===== src/rtl/rs75_serial_encoder.sv =====
`default_nettype none
// ============================================================================
// Module   : rs75_serial_encoder
// Purpose  : Symbol-serial systematic RS(7,5) encoder over GF(8); parallel
//            21-bit codeword out under a valid/ready handshake.
// Revision : 1.0
// ============================================================================
module rs75_serial_encoder #(
    parameter int SYMBOL_WIDTH = 3,
    parameter int N            = 7,
    parameter int K            = 5
) (
    input  logic                        clk,
    input  logic                        reset,
    input  logic                        in_valid,
    output logic                        in_ready,
    input  logic [SYMBOL_WIDTH-1:0]     in_symbol,
    output logic                        cw_valid,
    input  logic                        cw_ready,
    output logic [N*SYMBOL_WIDTH-1:0]   codeword
);

    localparam int         c_MSG_W    = K * SYMBOL_WIDTH;
    localparam logic [2:0] c_LAST_CNT = 3'(K - 1);

    typedef enum logic [0:0] {
        c_st_load = 1'b0,
        c_st_hold = 1'b1
    } state_t;

    // Bit[2] is the coefficient of 1, bit[0] of alpha^2; alpha^3 = 1 + alpha.
    function automatic logic [2:0] gf_mul_alpha(input logic [2:0] s);
        gf_mul_alpha = {s[0], s[2] ^ s[0], s[1]};
    endfunction

    // g1 = alpha^4 = alpha + alpha^2
    function automatic logic [2:0] gf_mul_g1(input logic [2:0] s);
        gf_mul_g1 = gf_mul_alpha(s) ^ gf_mul_alpha(gf_mul_alpha(s));
    endfunction

    // g0 = alpha^3 = 1 + alpha
    function automatic logic [2:0] gf_mul_g0(input logic [2:0] s);
        gf_mul_g0 = s ^ gf_mul_alpha(s);
    endfunction

    state_t                      r_state;
    state_t                      w_state_next;
    logic [2:0]                  r_cnt;
    logic [SYMBOL_WIDTH-1:0]     r_r0;
    logic [SYMBOL_WIDTH-1:0]     r_r1;
    logic [c_MSG_W-1:0]          r_msg;
    logic [N*SYMBOL_WIDTH-1:0]   r_codeword;

    logic                        w_in_ready;
    logic                        w_cw_valid;
    logic                        w_accept;
    logic                        w_last;
    logic                        w_release;
    logic [SYMBOL_WIDTH-1:0]     w_fb;
    logic [SYMBOL_WIDTH-1:0]     w_r1_next;
    logic [SYMBOL_WIDTH-1:0]     w_r0_next;

    assign w_fb      = in_symbol ^ r_r1;
    assign w_r1_next = r_r0 ^ gf_mul_g1(w_fb);
    assign w_r0_next = gf_mul_g0(w_fb);

    always_ff @(posedge clk) begin
        if (!reset) begin
            r_state <= c_st_load;
        end else begin
            r_state <= w_state_next;
        end
    end

    // Handshake qualifiers are gated by reset so nothing is seen to transfer
    // in a cycle whose edge will clear the block.
    always_comb begin
        w_state_next = r_state;
        w_in_ready   = 1'b0;
        w_cw_valid   = 1'b0;
        w_accept     = 1'b0;
        w_last       = 1'b0;
        w_release    = 1'b0;
        case (r_state)
            c_st_load: begin
                w_in_ready = reset;
                w_accept   = in_valid && reset;
                if (w_accept && (r_cnt == c_LAST_CNT)) begin
                    w_last       = 1'b1;
                    w_state_next = c_st_hold;
                end
            end
            c_st_hold: begin
                w_cw_valid = reset;
                if (cw_ready) begin
                    w_release    = 1'b1;
                    w_state_next = c_st_load;
                end
            end
            default: begin
                w_state_next = c_st_load;
            end
        endcase
    end

    always_ff @(posedge clk) begin
        if (!reset) begin
            r_cnt      <= 3'd0;
            r_r0       <= '0;
            r_r1       <= '0;
            r_msg      <= '0;
            r_codeword <= '0;
        end else if (w_accept) begin
            r_r1  <= w_r1_next;
            r_r0  <= w_r0_next;
            r_msg <= {r_msg[c_MSG_W-SYMBOL_WIDTH-1:0], in_symbol};
            if (w_last) begin
                r_cnt      <= 3'd0;
                r_codeword <= {r_msg[c_MSG_W-SYMBOL_WIDTH-1:0], in_symbol,
                               w_r1_next, w_r0_next};
            end else begin
                r_cnt <= r_cnt + 3'd1;
            end
        end else if (w_release) begin
            r_r0  <= '0;
            r_r1  <= '0;
            r_msg <= '0;
        end
    end

    assign in_ready = w_in_ready;
    assign cw_valid = w_cw_valid;
    assign codeword = r_codeword;

endmodule
`default_nettype wire


===== config.mk =====
export PLATFORM = ihp-sg13g2
export DESIGN_NAME = rs75_serial_encoder
export DESIGN_NICKNAME = d
export VERILOG_FILES = /design/src/rtl/rs75_serial_encoder.sv
export SDC_FILE = /design/constraint.sdc
export NUM_CORES = 1
export LEC_CHECK = 0
export BUFFER_PORTS_ARGS = -buffer_cell sg13g2_buf_4
export CAP_MARGIN = 30
export CORE_MARGIN = 22
export CORE_UTILIZATION = 34
export DETAILED_ROUTE_END_ITERATION = 8
export PLACE_DENSITY = 0.58
export SKIP_CTS_REPAIR_TIMING = 1
export SYNTH_ARGS = -nofsm -noshare
export SYNTH_HDL_FRONTEND = slang
export SYNTH_SLANG_ARGS = --single-unit

===== constraint.sdc =====
create_clock -name clk -period 1.9 [get_ports clk]
set_input_delay 0.095 -clock clk [delete_from_list [all_inputs] [get_ports clk]]
set_output_delay 0.095 -clock clk [all_outputs]
set_load 0.05 [all_outputs]

==> After elaboration in Yosys (flattened, before gate mapping) <==
Cells that the tools add are included.
{ "classes": {"addsub": 1, "n_eq_ne": 1, "n_mux": 15, "bitwise": 7, "n_reduce_logical": 4} }
{ "ops": {"columns": ["cell", "count"], "rows": [
  ["12-bit 2-to-1 mux", 2],
  ["3-bit 2-to-1 mux", 4],
  ["3-bit bitwise XOR", 4],
  ["1-bit 2-to-1 mux", 8],
  ["3-bit by 1-bit adder with 3-bit output, second input constant", 1],
  ["3-bit == test, second input constant", 1],
  ["1-bit logical AND", 2],
  ["1-bit case mux with 2 select lines", 1],
  ["2-bit AND reduction", 1],
  ["2-bit nonzero test", 1],
  ["1-bit bitwise XOR", 2],
  ["1-bit inverter", 1]
]} }
{ "word_totals": {"reg_bits": 43, "output_inout_bits": 23, "wordCells": 34} }

==> Depth between registers and ports, before layout <==
Gate-level depths: netlist of the first run.
{ "depth": {"depth_word": 5, "depth_mapped": 6, "depth_no_buf": 5} }

==> Worst setup path after synthesis of the first run <==
Ideal clock, no wire load.
{ "synth_timing": {"path_kind": "reg-to-reg", "from": "reg r_r1[1]", "to": "reg r_r1[0]", "arrival_ns": 0.933, "required_ns": 1.776, "path_slack_ns": 0.844, "stages_incl_launch_ff": 6, "n_path_buf": 0, "cell_sequence": "dfrbpq_1 xnor2_1 xor2_1 xor2_1 xor2_1 o21ai_1"} }
{ "synth_between": {"elab_chain_cells": 4} }
{ "synth_lines": {"columns": ["element", "line_no", "source"], "rows": [
  ["start: declaration", "50", "logic [SYMBOL_WIDTH-1:0] r_r1;"],
  ["start signal: assignment", "114", "r_r1 <= w_r1_next;"],
  ["3-bit bitwise XOR", "63", "assign w_fb = in_symbol ^ r_r1;"],
  ["3-bit bitwise XOR", "38", "gf_mul_g1 = gf_mul_alpha(s) ^ gf_mul_alpha(gf_mul_alpha(s));"],
  ["3-bit bitwise XOR", "64", "assign w_r1_next = r_r0 ^ gf_mul_g1(w_fb);"],
  ["3-bit 2-to-1 mux", "113", "end else if (w_accept) begin"]
]} }
No other way between the ends.
A chain may end at the register's enable or synchronous reset.

==> Worst setup path after layout of the first run <==
{ "layout_timing": {"from": "reg r_state", "to": "reg r_codeword[15], in the netlist codeword[15]"} }
{ "layout_between": {"elab_chain_cells": 2, "elab_cells_between_ends": 3, "classes_between": "mux: 2; reduce/logical: 1"} }
{ "layout_lines": {"columns": ["element", "line_no", "source"], "rows": [
  ["start: declaration", "46", "state_t r_state;"],
  ["start signal: assignment", "69", "r_state <= c_st_load;"],
  ["start signal: assignment", "71", "r_state <= w_state_next;"],
  ["1-bit 2-to-1 mux", "84", "case (r_state)"],
  ["2-bit AND reduction (no source line) (*)", null, null],
  ["end signal: assignment", "119", "r_codeword <= {r_msg[c_MSG_W-SYMBOL_WIDTH-1:0], in_symbol,"],
  ["end: declaration", "52", "logic [N*SYMBOL_WIDTH-1:0] r_codeword;"]
]} }
Mark *: on every way between the ends. The rest lies on a longest branch, timed or not.

==> impl_metrics.csv, run 1 <==
group,metric,value,unit
run_status,status,"completed",
synth,synth.largest_area_cell,"dfrbpq_1",
place,postPlaceCellArea,4140,um2
routing,first_pass_iters,4,
routing,wire_per_inst,19.3,um
timing,period_share,73.4,%
floorplanning,die_h,144,um
routing,drcViolationCount,0,
worst_setup_path,rr_worst_depth,6,
grt,grt_max_degree,9,
cts,clk_latency,0.23,ns
routing,drt-total-wl,5280,um
grt,grt_pass1_wl,8330,um
timing,max_freq,717,MHz
worst_setup_path,startpoint,"r_state$_SDFF_PN0_",
timing,rsz0062_at_grt,"false",
worst_setup_path,cp_top_family,"simple AND/OR/NAND/NOR gates",
job,drv_cap,0,
synth,yosys_warnings,1,
layout,layoutNonFillerInstCount,274,
worst_setup_path,cp-start-kind,"register",
grt,metal3_usage,6.49,%
worst_setup_path,rrSetupSlack,0.51,ns
timing,whs,0.0241,ns
worst_setup_path,crit_slowest_cell,"nand4_1",
timing,finalCriticalPeriod,1.39,ns
worst_setup_path,critPathArrivalTime,1.50,ns
floorplanning,coreArea,9770,um2
cts,tritoncts,"built",
synth,netlist_area,3390,um2
floorplanning,start_util,34.7,%
timing,relSlewSlack,84.5,%
worst_setup_path,r2r-end,"codeword[15]$_SDFFE_PN0P_",
synth,synth_mux_area_share,0,%
pwr,p_leak,358,nW
synth,synth_comb_area_leader,"simple AND/OR/NAND/NOR gates",
grt,grt_pass1_vias,1409,
layout,fin_area,4290,um2
floorplanning,dieArea,20700,um2
floorplanning,io-pin-count,30,
worst_setup_path,cp_common_cell,"buf_1",
cts,root_buffer,"buf_4",
synth,synthSimpleGateAreaFrac,14.6,%
synth,yosys.area_share.xor_xnor,5.14,%
worst_setup_path,worstPathCellList,"nor2b_1 -> nand4_1 -> buf_1 -> buf_1 -> nand3_1 -> o21ai_1",
grt,grt.total_usage,3.78,%
place,dp.cells,260,
worst_hold_path,hold_class,"in2reg",
place,hpwlAfterDp,4130,um
pwr,power_density,466,nW/um2
worst_setup_path,worstPathMaxFanout,8,
timing,setup_viol,0,
worst_setup_path,critPathBufInv,2,
grt,antenna_found_initial,0,
synth,synth_area_leaders,"dfrbpq_1 62%, o21ai_1 6.7%, nand3_1 5.6%, a22oi_1 5.1%, nor2b_1 4.5%",
timing,worst_pin_slew,0.390,ns
floorplanning,die_x,144,um
pwr,ir_worst_vdd,2.71,mV
routing,dr_total_vias,1358,
cts,htree_num_levels,3,
place,portBuffers,29,
routing,vias_per_cell,4.96,
grt,grt-busiest-layer,"Metal2",
cts,cts_made_buffers,9,
cts,ctsLongestPathBuffers,2,
layout,syn_to_final_growth,26.6,%
worst_setup_path,worstPathRequired,2.01,ns
worst_setup_path,crit_type,"reg2reg",
layout,diodes,0,
timing,drv_fanout,0,
grt,metal4_usage,0,%
floorplanning,nWellTaps,0,
pwr,total_power,2.00,mW
layout,layout.nets,278,
floorplanning,core.rowCount,26,
synth,ys.flop_type,"dfrbpq_1",
worst_setup_path,crit_path_end_kind,"register",
synth,yosys.area.top_type_share,62.1,%
cts,clk_pin_slew,0.04,ns
place,gp_congestion,0.485,
timing,drv_slew,0,
grt,use_metal2,8.90,%
routing,drt_iter0_markers,51,
grt,grt-ovfl-total,0,
synth,synth.most_common_cell,"dfrbpq_1",
timing,skew,0.00521,ns
synth,synth_compound_area_share,12.1,%
layout,layout-drive-gt1-share,13.9,%
worst_setup_path,rr_startpoint,"r_state$_SDFF_PN0_",
timing,setup_tns,0,ns
synth,ys_types,18,
worst_setup_path,cp-endpoint,"codeword[15]$_SDFFE_PN0P_",
synth,netlist_instances,186,
synth,ys_seq_area_share,62.1,%
cts,clock-sinks,43,
timing,finalHoldViolCount,0,
routing,ant_nets,0,
synth,synth_commonest_cells,"43 x dfrbpq_1, 25 x o21ai_1, 21 x nand3_1, 19 x inv_1, 17 x nor2b_1",
worst_setup_path,cp_slowest_stage_delay,0.42,ns
synth,synth_area_per_cell,18.2,um2
worst_setup_path,cp_num_cells,6,
synth,synth-seq-cells,43,
## flip-flops by register name (all words and copies together), names as in the netlist
| signal | cells |
|---|---|
| codeword | 21 |
| r_msg | 12 |
| r_cnt | 3 |
| r_r0 | 3 |
| r_r1 | 3 |
| r_state | 1 |
## worst min-delay path by stage
| stage | endpoint | slack, ns | from | cells after the start |
|---|---|---|---|---|
| floorplan | r_state$_SDFF_PN0_ | 0.18 | cw_ready | 1 |
| CTS | r_state$_SDFF_PN0_ | 0.02 | cw_ready | 2 |
| finish | r_state$_SDFF_PN0_ | 0.02 | cw_ready | 2 |
| global placement | r_state$_SDFF_PN0_ | 0.26 | cw_ready | 2 |
| detailed placement | r_state$_SDFF_PN0_ | 0.26 | cw_ready | 2 |
| global route | r_state$_SDFF_PN0_ | 0.008 | cw_ready | 2 |
## worst reg2reg max path, stage delays in order (launching register included)
cell,delay (ns)
dfrbpq_1,0.20
nor2b_1,0.24
nand4_1,0.42
buf_1,0.16
buf_1,0.13
nand3_1,0.07
o21ai_1,0.05
## cells in the final DEF, fill, tap and decap left out
cell type | netlist | final
nand2b_1 | 2 | 2
inv_1 | 19 | 24
a22oi_1 | 16 | 16
xor2_1 | 5 | 5
dfrbpq_1 | 43 | 43
nor2_1 | 1 | 1
buf_1 | 12 | 16
nand4_1 | 1 | 1
xnor2_1 | 7 | 7
a21oi_1 | 1 | 1
nor2b_1 | 17 | 17
nand2_1 | 10 | 10
and3_1 | 1 | 1
and2_1 | 3 | 3
nand3_1 | 21 | 21
buf_4 | 0 | 38
o21ai_1 | 25 | 25
tiehi | 1 | 43
## layer usage
layer	wire [um]	part of all wire, %	vias to the layer above
Metal2	2650	50	567
Metal5	0	0	-
Metal3	2620	50	6
Metal1	-	-	785
Metal4	13	0.25	0
## area by class of cell
class / instances / area [um2]
clock buffers: 9 / 131
clock inverters: 5 / 27.2
fillers: 614 / 5470
inverters: 19 / 103
multi-input cells: 110 / 1080
flip-flops and latches: 43 / 2110
tie cells: 43 / 312
repair buffers: 45 / 537
## report_power, final
part	total (mW)	switching, mW	internal [mW]
Combinational	0.285	0.168	0.117
Sequential	1.33	0.0256	1.31
Clock	0.382	0.200	0.182
Total	2.00	0.393	1.61
## kinds of logic after synthesis
kind of cell	count (synthesis)
xor+xnor	12
buf+inv	32
flops	43
compound gates	42
other cells	1
simple gates	56
## stage by stage
stage | worst slack, ns | utilization (%)
global route | 0.323 | 44.0
finish | 0.506 | 44.0
detailed placement | 0.499 | 42.4
floorplan | 0.844 | -
CTS | 0.487 | 44.0
global placement | 0.544 | 42.4
Note: power is estimated with default switching activity, not from simulation.
==> inputs of run 2 (changes only) <==
==> constraint.sdc (replaced) <==
create_clock -name clk -period 1.3 [get_ports clk]
set_input_delay 0.065 -clock clk [delete_from_list [all_inputs] [get_ports clk]]
set_output_delay 0.065 -clock clk [all_outputs]
set_load 0.05 [all_outputs]
==> run 2 against run 1 <==
Compared with the run above: non-clock buffer count grew 5; via count is 3.8% higher; sequential cell count unchanged; worst setup slack worse by 0.34 ns; hold slack better by 0.0046 ns; register-to-register slack got worse by 0.34 ns; first-iteration DRC count up 29%; sequential share of layout area is 0.82 points lower; critical path type unchanged; critical endpoint is now r_r1[0]$_SDFFE_PN0P_; largest cell class unchanged; highest routed layer unchanged.
==> impl_metrics.csv, run 2 (same netlist as run 1, synthesis figures left out) <==
group,metric,value,unit
cts,clock-sinks,43,
worst_setup_path,startpoint,"r_r1[0]$_SDFFE_PN0P_",
cts,tritoncts,"built",
floorplanning,core.rowCount,26,
timing,period_share,86.9,%
pwr,ir_worst_vdd,4.07,mV
timing,whs,0.0287,ns
grt,metal4_usage,0,%
floorplanning,nWellTaps,0,
worst_setup_path,rr_startpoint,"r_r1[0]$_SDFFE_PN0P_",
worst_setup_path,critPathArrivalTime,1.24,ns
routing,drt_iter0_markers,66,
worst_setup_path,rr_worst_depth,5,
grt,grt-ovfl-total,0,
cts,clk_latency,0.23,ns
worst_setup_path,cp_common_cell,"xor2_1",
cts,root_buffer,"buf_4",
pwr,clkPwrFrac,18.9,%
worst_setup_path,r2r-end,"r_r1[0]$_SDFFE_PN0P_",
pwr,sequentialPowerShare,66.3,%
routing,drcViolationCount,0,
routing,wire_per_inst,19.8,um
floorplanning,io-pin-count,30,
grt,grt.total_usage,3.97,%
grt,grt_max_degree,9,
place,hpwlAfterDp,4200,um
timing,setup_viol,0,
cts,htree_num_levels,3,
worst_setup_path,worstPathRequired,1.41,ns
place,portBuffers,29,
grt,grt_pass1_vias,1488,
worst_setup_path,rrSetupSlack,0.17,ns
floorplanning,die_h,144,um
worst_setup_path,cp_slowest_stage_delay,0.22,ns
timing,drv_fanout,0,
floorplanning,dieArea,20700,um2
grt,antenna_found_initial,0,
pwr,power_density,673,nW/um2
worst_setup_path,crit_path_end_kind,"register",
grt,use_metal2,9.34,%
routing,drt-total-wl,5510,um
cts,cts_made_buffers,9,
pwr,p_int,2.36,mW
grt,grt_pass1_wl,8760,um
layout,layout-drive-gt1-share,15.1,%
place,gp_congestion,0.485,
routing,dr_total_vias,1409,
routing,vias_per_cell,5.05,
timing,max_freq,886,MHz
floorplanning,start_util,34.7,%
layout,final_cell_mix,"43 x dfrbpq_1, 43 x tiehi, 40 x buf_4",
timing,relSlewSlack,86.8,%
timing,rsz0062_at_grt,"false",
routing,ant_nets,0,
grt,metal3_usage,6.83,%
worst_setup_path,cp-endpoint,"r_r1[0]$_SDFFE_PN0P_",
pwr,p_leak,353,nW
worst_setup_path,critPathBufInv,0,
layout,layoutNonFillerInstCount,279,
timing,drv_slew,0,
layout,largest_reg_flops,21,
layout,diodes,0,
timing,finalCriticalPeriod,1.13,ns
worst_setup_path,worstPathCellList,"xnor2_1 -> xor2_1 -> xor2_1 -> xor2_1 -> o21ai_1",
layout,syn_to_final_growth,28.8,%
routing,first_pass_iters,4,
pwr,p_comb_share,14.7,%
cts,ctsLongestPathBuffers,2,
floorplanning,die_x,144,um
timing,finalHoldViolCount,0,
pwr,swShare,19.6,%
worst_setup_path,worstPathMaxFanout,3,
place,dp.cells,263,
job,drv_cap,0,
layout,layout.nets,283,
worst_hold_path,hold_class,"in2reg",
worst_setup_path,cp_top_family,"XOR/XNOR gates",
worst_setup_path,cp_num_cells,5,
worst_setup_path,cp-start-kind,"register",
cts,clk_pin_slew,0.05,ns
timing,skew,0.00390,ns
worst_setup_path,crit_type,"reg2reg",
pwr,p_switching,577,uW
floorplanning,coreArea,9770,um2
timing,worst_pin_slew,0.331,ns
grt,grt-busiest-layer,"Metal2",
timing,setup_tns,0,ns
run_status,status,"completed",
worst_setup_path,crit_slowest_cell,"xor2_1",
[run 2: how the worst min path moves through the flow]
stage,slack [ns],endpoint,depth (start not counted),startpoint
floorplan,0.15,r_state$_SDFF_PN0_,1,cw_ready
global placement,0.23,r_state$_SDFF_PN0_,2,cw_ready
detailed placement,0.23,r_state$_SDFF_PN0_,2,cw_ready
CTS,-0.02,r_state$_SDFF_PN0_,2,cw_ready
global route,0.01,codeword[8]$_SDFFE_PN0P_,3,in_symbol[2]
finish,0.03,codeword[8]$_SDFFE_PN0P_,3,in_symbol[2]
[run 2: worst register-to-register path, stage by stage, from the launching register on]
cell and delay, ns:
dfrbpq_1 0.20, xnor2_1 0.15, xor2_1 0.17, xor2_1 0.22, xor2_1 0.18, o21ai_1 0.09
[run 2: power by group through the flow]
stage / Combinational [mW] / Sequential [mW] / Clock [mW]
after floorplan: 0.321 / 1.97 / 0
after global placement: 0.418 / 1.97 / 0
after detailed placement: 0.423 / 1.97 / 0
after CTS: 0.427 / 1.95 / 0.588
after global routing: 0.487 / 1.95 / 0.634
final: 0.433 / 1.95 / 0.556
[run 2: final cells by class]
| class | instances | area (um2) |
|---|---|---|
| clock buffer | 9 | 131 |
| multi-input combinational | 110 | 1080 |
| fill | 619 | 5400 |
| timing repair buffer | 50 | 610 |
| inverter | 19 | 103 |
| tie | 43 | 312 |
| clock inverter | 5 | 27.2 |
| sequential | 43 | 2110 |
[run 2: routing by layer]
layer,wire [um],vias up
Metal5,0,-
Metal4,124,0
Metal3,2690,15
Metal2,2700,594
Metal1,-,800
[run 2: through the flow]
| stage | utilization [%] | setup WS [ns] | area (um2) | total power, mW |
|---|---|---|---|---|
| final | 44.7 | 0.171 | 4370 | 2.94 |
| after floorplan | - | 0.244 | 3700 | 2.29 |
| after global placement | 42.8 | 0.188 | 4180 | 2.39 |
| after detailed placement | 42.8 | 0.195 | 4180 | 2.40 |
| after CTS | 44.4 | 0.165 | 4330 | 2.97 |
| after global routing | 44.7 | 0.0510 | 4370 | 3.07 |
==> inputs of run 3 (changes only) <==
--- a/config.mk
+++ b/config.mk
@@ -7,7 +7,7 @@
 export LEC_CHECK = 0
 export BUFFER_PORTS_ARGS = -buffer_cell sg13g2_buf_4
 export CAP_MARGIN = 30
-export CORE_MARGIN = 22
+export CORE_MARGIN = 24
 export CORE_UTILIZATION = 34
 export DETAILED_ROUTE_END_ITERATION = 8
 export PLACE_DENSITY = 0.58
==> run 3 against run 2 <==
Compared with the run above: routed wire length rose by 0.96%; highest routed layer unchanged; critical endpoint unchanged; critical path depth is 2 higher; via count about the same; sequential share of layout area is 0.060 points lower; die area rose by 5.6%; sequential cell count unchanged; global-route usage fell by 0.15 points; register-to-register slack hardly changed; sequential power about the same; worst setup slack worse by 0.075 ns; first-iteration DRC count is 1.5% lower; non-clock buffer count increased by 3; critical path type is now in2reg.
==> impl_metrics.csv, run 3 (same netlist as run 1, synthesis figures left out) <==
group,metric,value,unit
run_status,status,"completed",
place,gp_congestion,0.493,
place,dp.cells,266,
routing,metal2Wirelength,2860,um
pwr,power_density,673,nW/um2
cts,cts_made_buffers,9,
layout,layout.nets,286,
routing,drcViolationCount,0,
routing,vias_per_cell,4.99,
grt,grt_pass1_vias,1554,
timing,finalCriticalPeriod,1.20,ns
worst_setup_path,cp_slowest_stage_delay,0.35,ns
place,portBuffers,29,
job,drv_cap,0,
layout,diodes,0,
timing,finalHoldViolCount,0,
worst_hold_path,holdCritStartpoint,"in_symbol[2]",
routing,drt-total-wl,5570,um
worst_hold_path,holdPathStages,3,
worst_hold_path,hold_class,"in2reg",
layout,layout-drive-gt1-share,13.8,%
timing,relSlewSlack,89.6,%
timing,worst_pin_slew,0.260,ns
routing,routed-wl-metal4,14,um
worst_setup_path,worstPathMaxFanout,3,
layout,area.sequential,2110,um2
grt,grt_max_degree,9,
cts,tritoncts,"built",
routing,dr_total_vias,1408,
routing,wire_per_inst,19.7,um
grt,grt_pass1_wl,9190,um
timing,setup_tns,0,ns
floorplanning,dieArea,21900,um2
floorplanning,start_util,35.9,%
cts,root_buffer,"buf_4",
floorplanning,die_h,148,um
worst_setup_path,crit_type,"in2reg",
cts,clock-sinks,43,
place,hpwlAfterDp,4420,um
floorplanning,coreArea,9430,um2
grt,grt.total_usage,3.82,%
routing,routed-wl-metal3,2700,um
worst_setup_path,crit_slowest_cell,"dlygate4sd3_1",
timing,max_freq,831,MHz
floorplanning,die_x,148,um
layout,final_cell_mix,"43 x dfrbpq_1, 43 x tiehi, 38 x buf_4",
layout,syn_to_final_growth,28.9,%
worst_setup_path,cp_common_cell,"xor2_1",
layout,multi_input_area,1080,um2
timing,rsz0062_at_grt,"false",
layout,largest_reg_flops,21,
worst_setup_path,rr_worst_depth,5,
pwr,p_leak,333,nW
cts,ctsLongestPathBuffers,2,
floorplanning,nWellTaps,0,
worst_setup_path,rrSetupSlack,0.16,ns
worst_setup_path,rr_startpoint,"r_r1[0]$_SDFFE_PN0P_",
pwr,ir_worst_vdd,5.18,mV
routing,highest_layer,"Metal4",
grt,grt-ovfl-total,0,
routing,drt_iter0_markers,65,
cts,clk_latency,0.23,ns
timing,skew,0.00456,ns
worst_setup_path,critPathArrivalTime,1.31,ns
worst_setup_path,startpoint,"in_symbol[0]",
floorplanning,io-pin-count,30,
worst_setup_path,r2r-end,"r_r1[0]$_SDFFE_PN0P_",
timing,drv_slew,0,
grt,antenna_found_initial,0,
timing,drv_fanout,0,
worst_setup_path,worstPathCellList,"dlygate4sd3_1 -> buf_4 -> xnor2_1 -> xor2_1 -> xor2_1 -> xor2_1 -> o21ai_1",
cts,htree_num_levels,3,
cts,clk_pin_slew,0.05,ns
routing,ant_nets,0,
worst_setup_path,cp-start-kind,"input pin",
worst_setup_path,crit_path_end_kind,"register",
timing,period_share,92.6,%
timing,setup_viol,0,
layout,fill_cells,585,
worst_hold_path,hold-path-endpoint,"codeword[8]$_SDFFE_PN0P_",
layout,layoutNonFillerInstCount,282,
worst_setup_path,worstPathRequired,1.41,ns
floorplanning,core.rowCount,25,
routing,first_pass_iters,4,
[run 3: cell types whose count changed in the layout (fill, tap and decap cells not counted), sizes merged]
cell / before / now
buf: 57 / 60
[run 3: final cells by class]
class	instances	share of cell area, %
tie	43	7.14
timing repair buffer	53	14.1
sequential	43	48.2
multi-input combinational	110	24.6
clock inverter	5	0.622
inverter	19	2.37
clock buffer	9	2.99
[run 3: metrics by stage]
stage | hold WS [ns] | util, % | setup WS, ns | power, mW | area (um2)
6_report | 0.0330 | 46.3 | 0.0961 | 2.94 | 4370
5_1_grt | 0.0106 | 46.3 | 0.0512 | 3.08 | 4370
4_1_cts | -0.00795 | 46.0 | 0.168 | 2.96 | 4340
3_5_place_dp | 0.235 | 44.3 | 0.182 | 2.40 | 4180
3_3_place_gp | 0.247 | 44.3 | 0.197 | 2.40 | 4180
2_1_floorplan | 0.147 | - | 0.244 | 2.29 | 3700
[run 3: report_power, final]
part | total [mW] | switching [mW] | internal, mW
combinational | 0.432 | 0.248 | 0.184
clock | 0.560 | 0.294 | 0.266
sequential | 1.95 | 0.0389 | 1.91
[run 3: worst max path at each step]
stage                           endpoint  depth (start not counted)
floorplan           r_r1[0]$_SDFFE_PN0P_                          5
global placement    r_r1[0]$_SDFFE_PN0P_                          5
detailed placement  r_r1[0]$_SDFFE_PN0P_                          5
CTS                 r_r1[0]$_SDFFE_PN0P_                          5
global route        r_r1[0]$_SDFFE_PN0P_                          7
finish              r_r1[0]$_SDFFE_PN0P_                          7
[run 3: critical path, delay by kind of cell]
kind / cells / cell delay [ns]
xor gates and xnor gates: 4 / 0.71
buffers and inverters: 2 / 0.45
AOI/OAI and AO/OA: 1 / 0.09
[run 3: layer usage]
metal   GRT usage (%)  vias up
Metal1              -      805
Metal2           8.49      599
Metal3           6.91        4
Metal4              0        0
Metal5              0        -
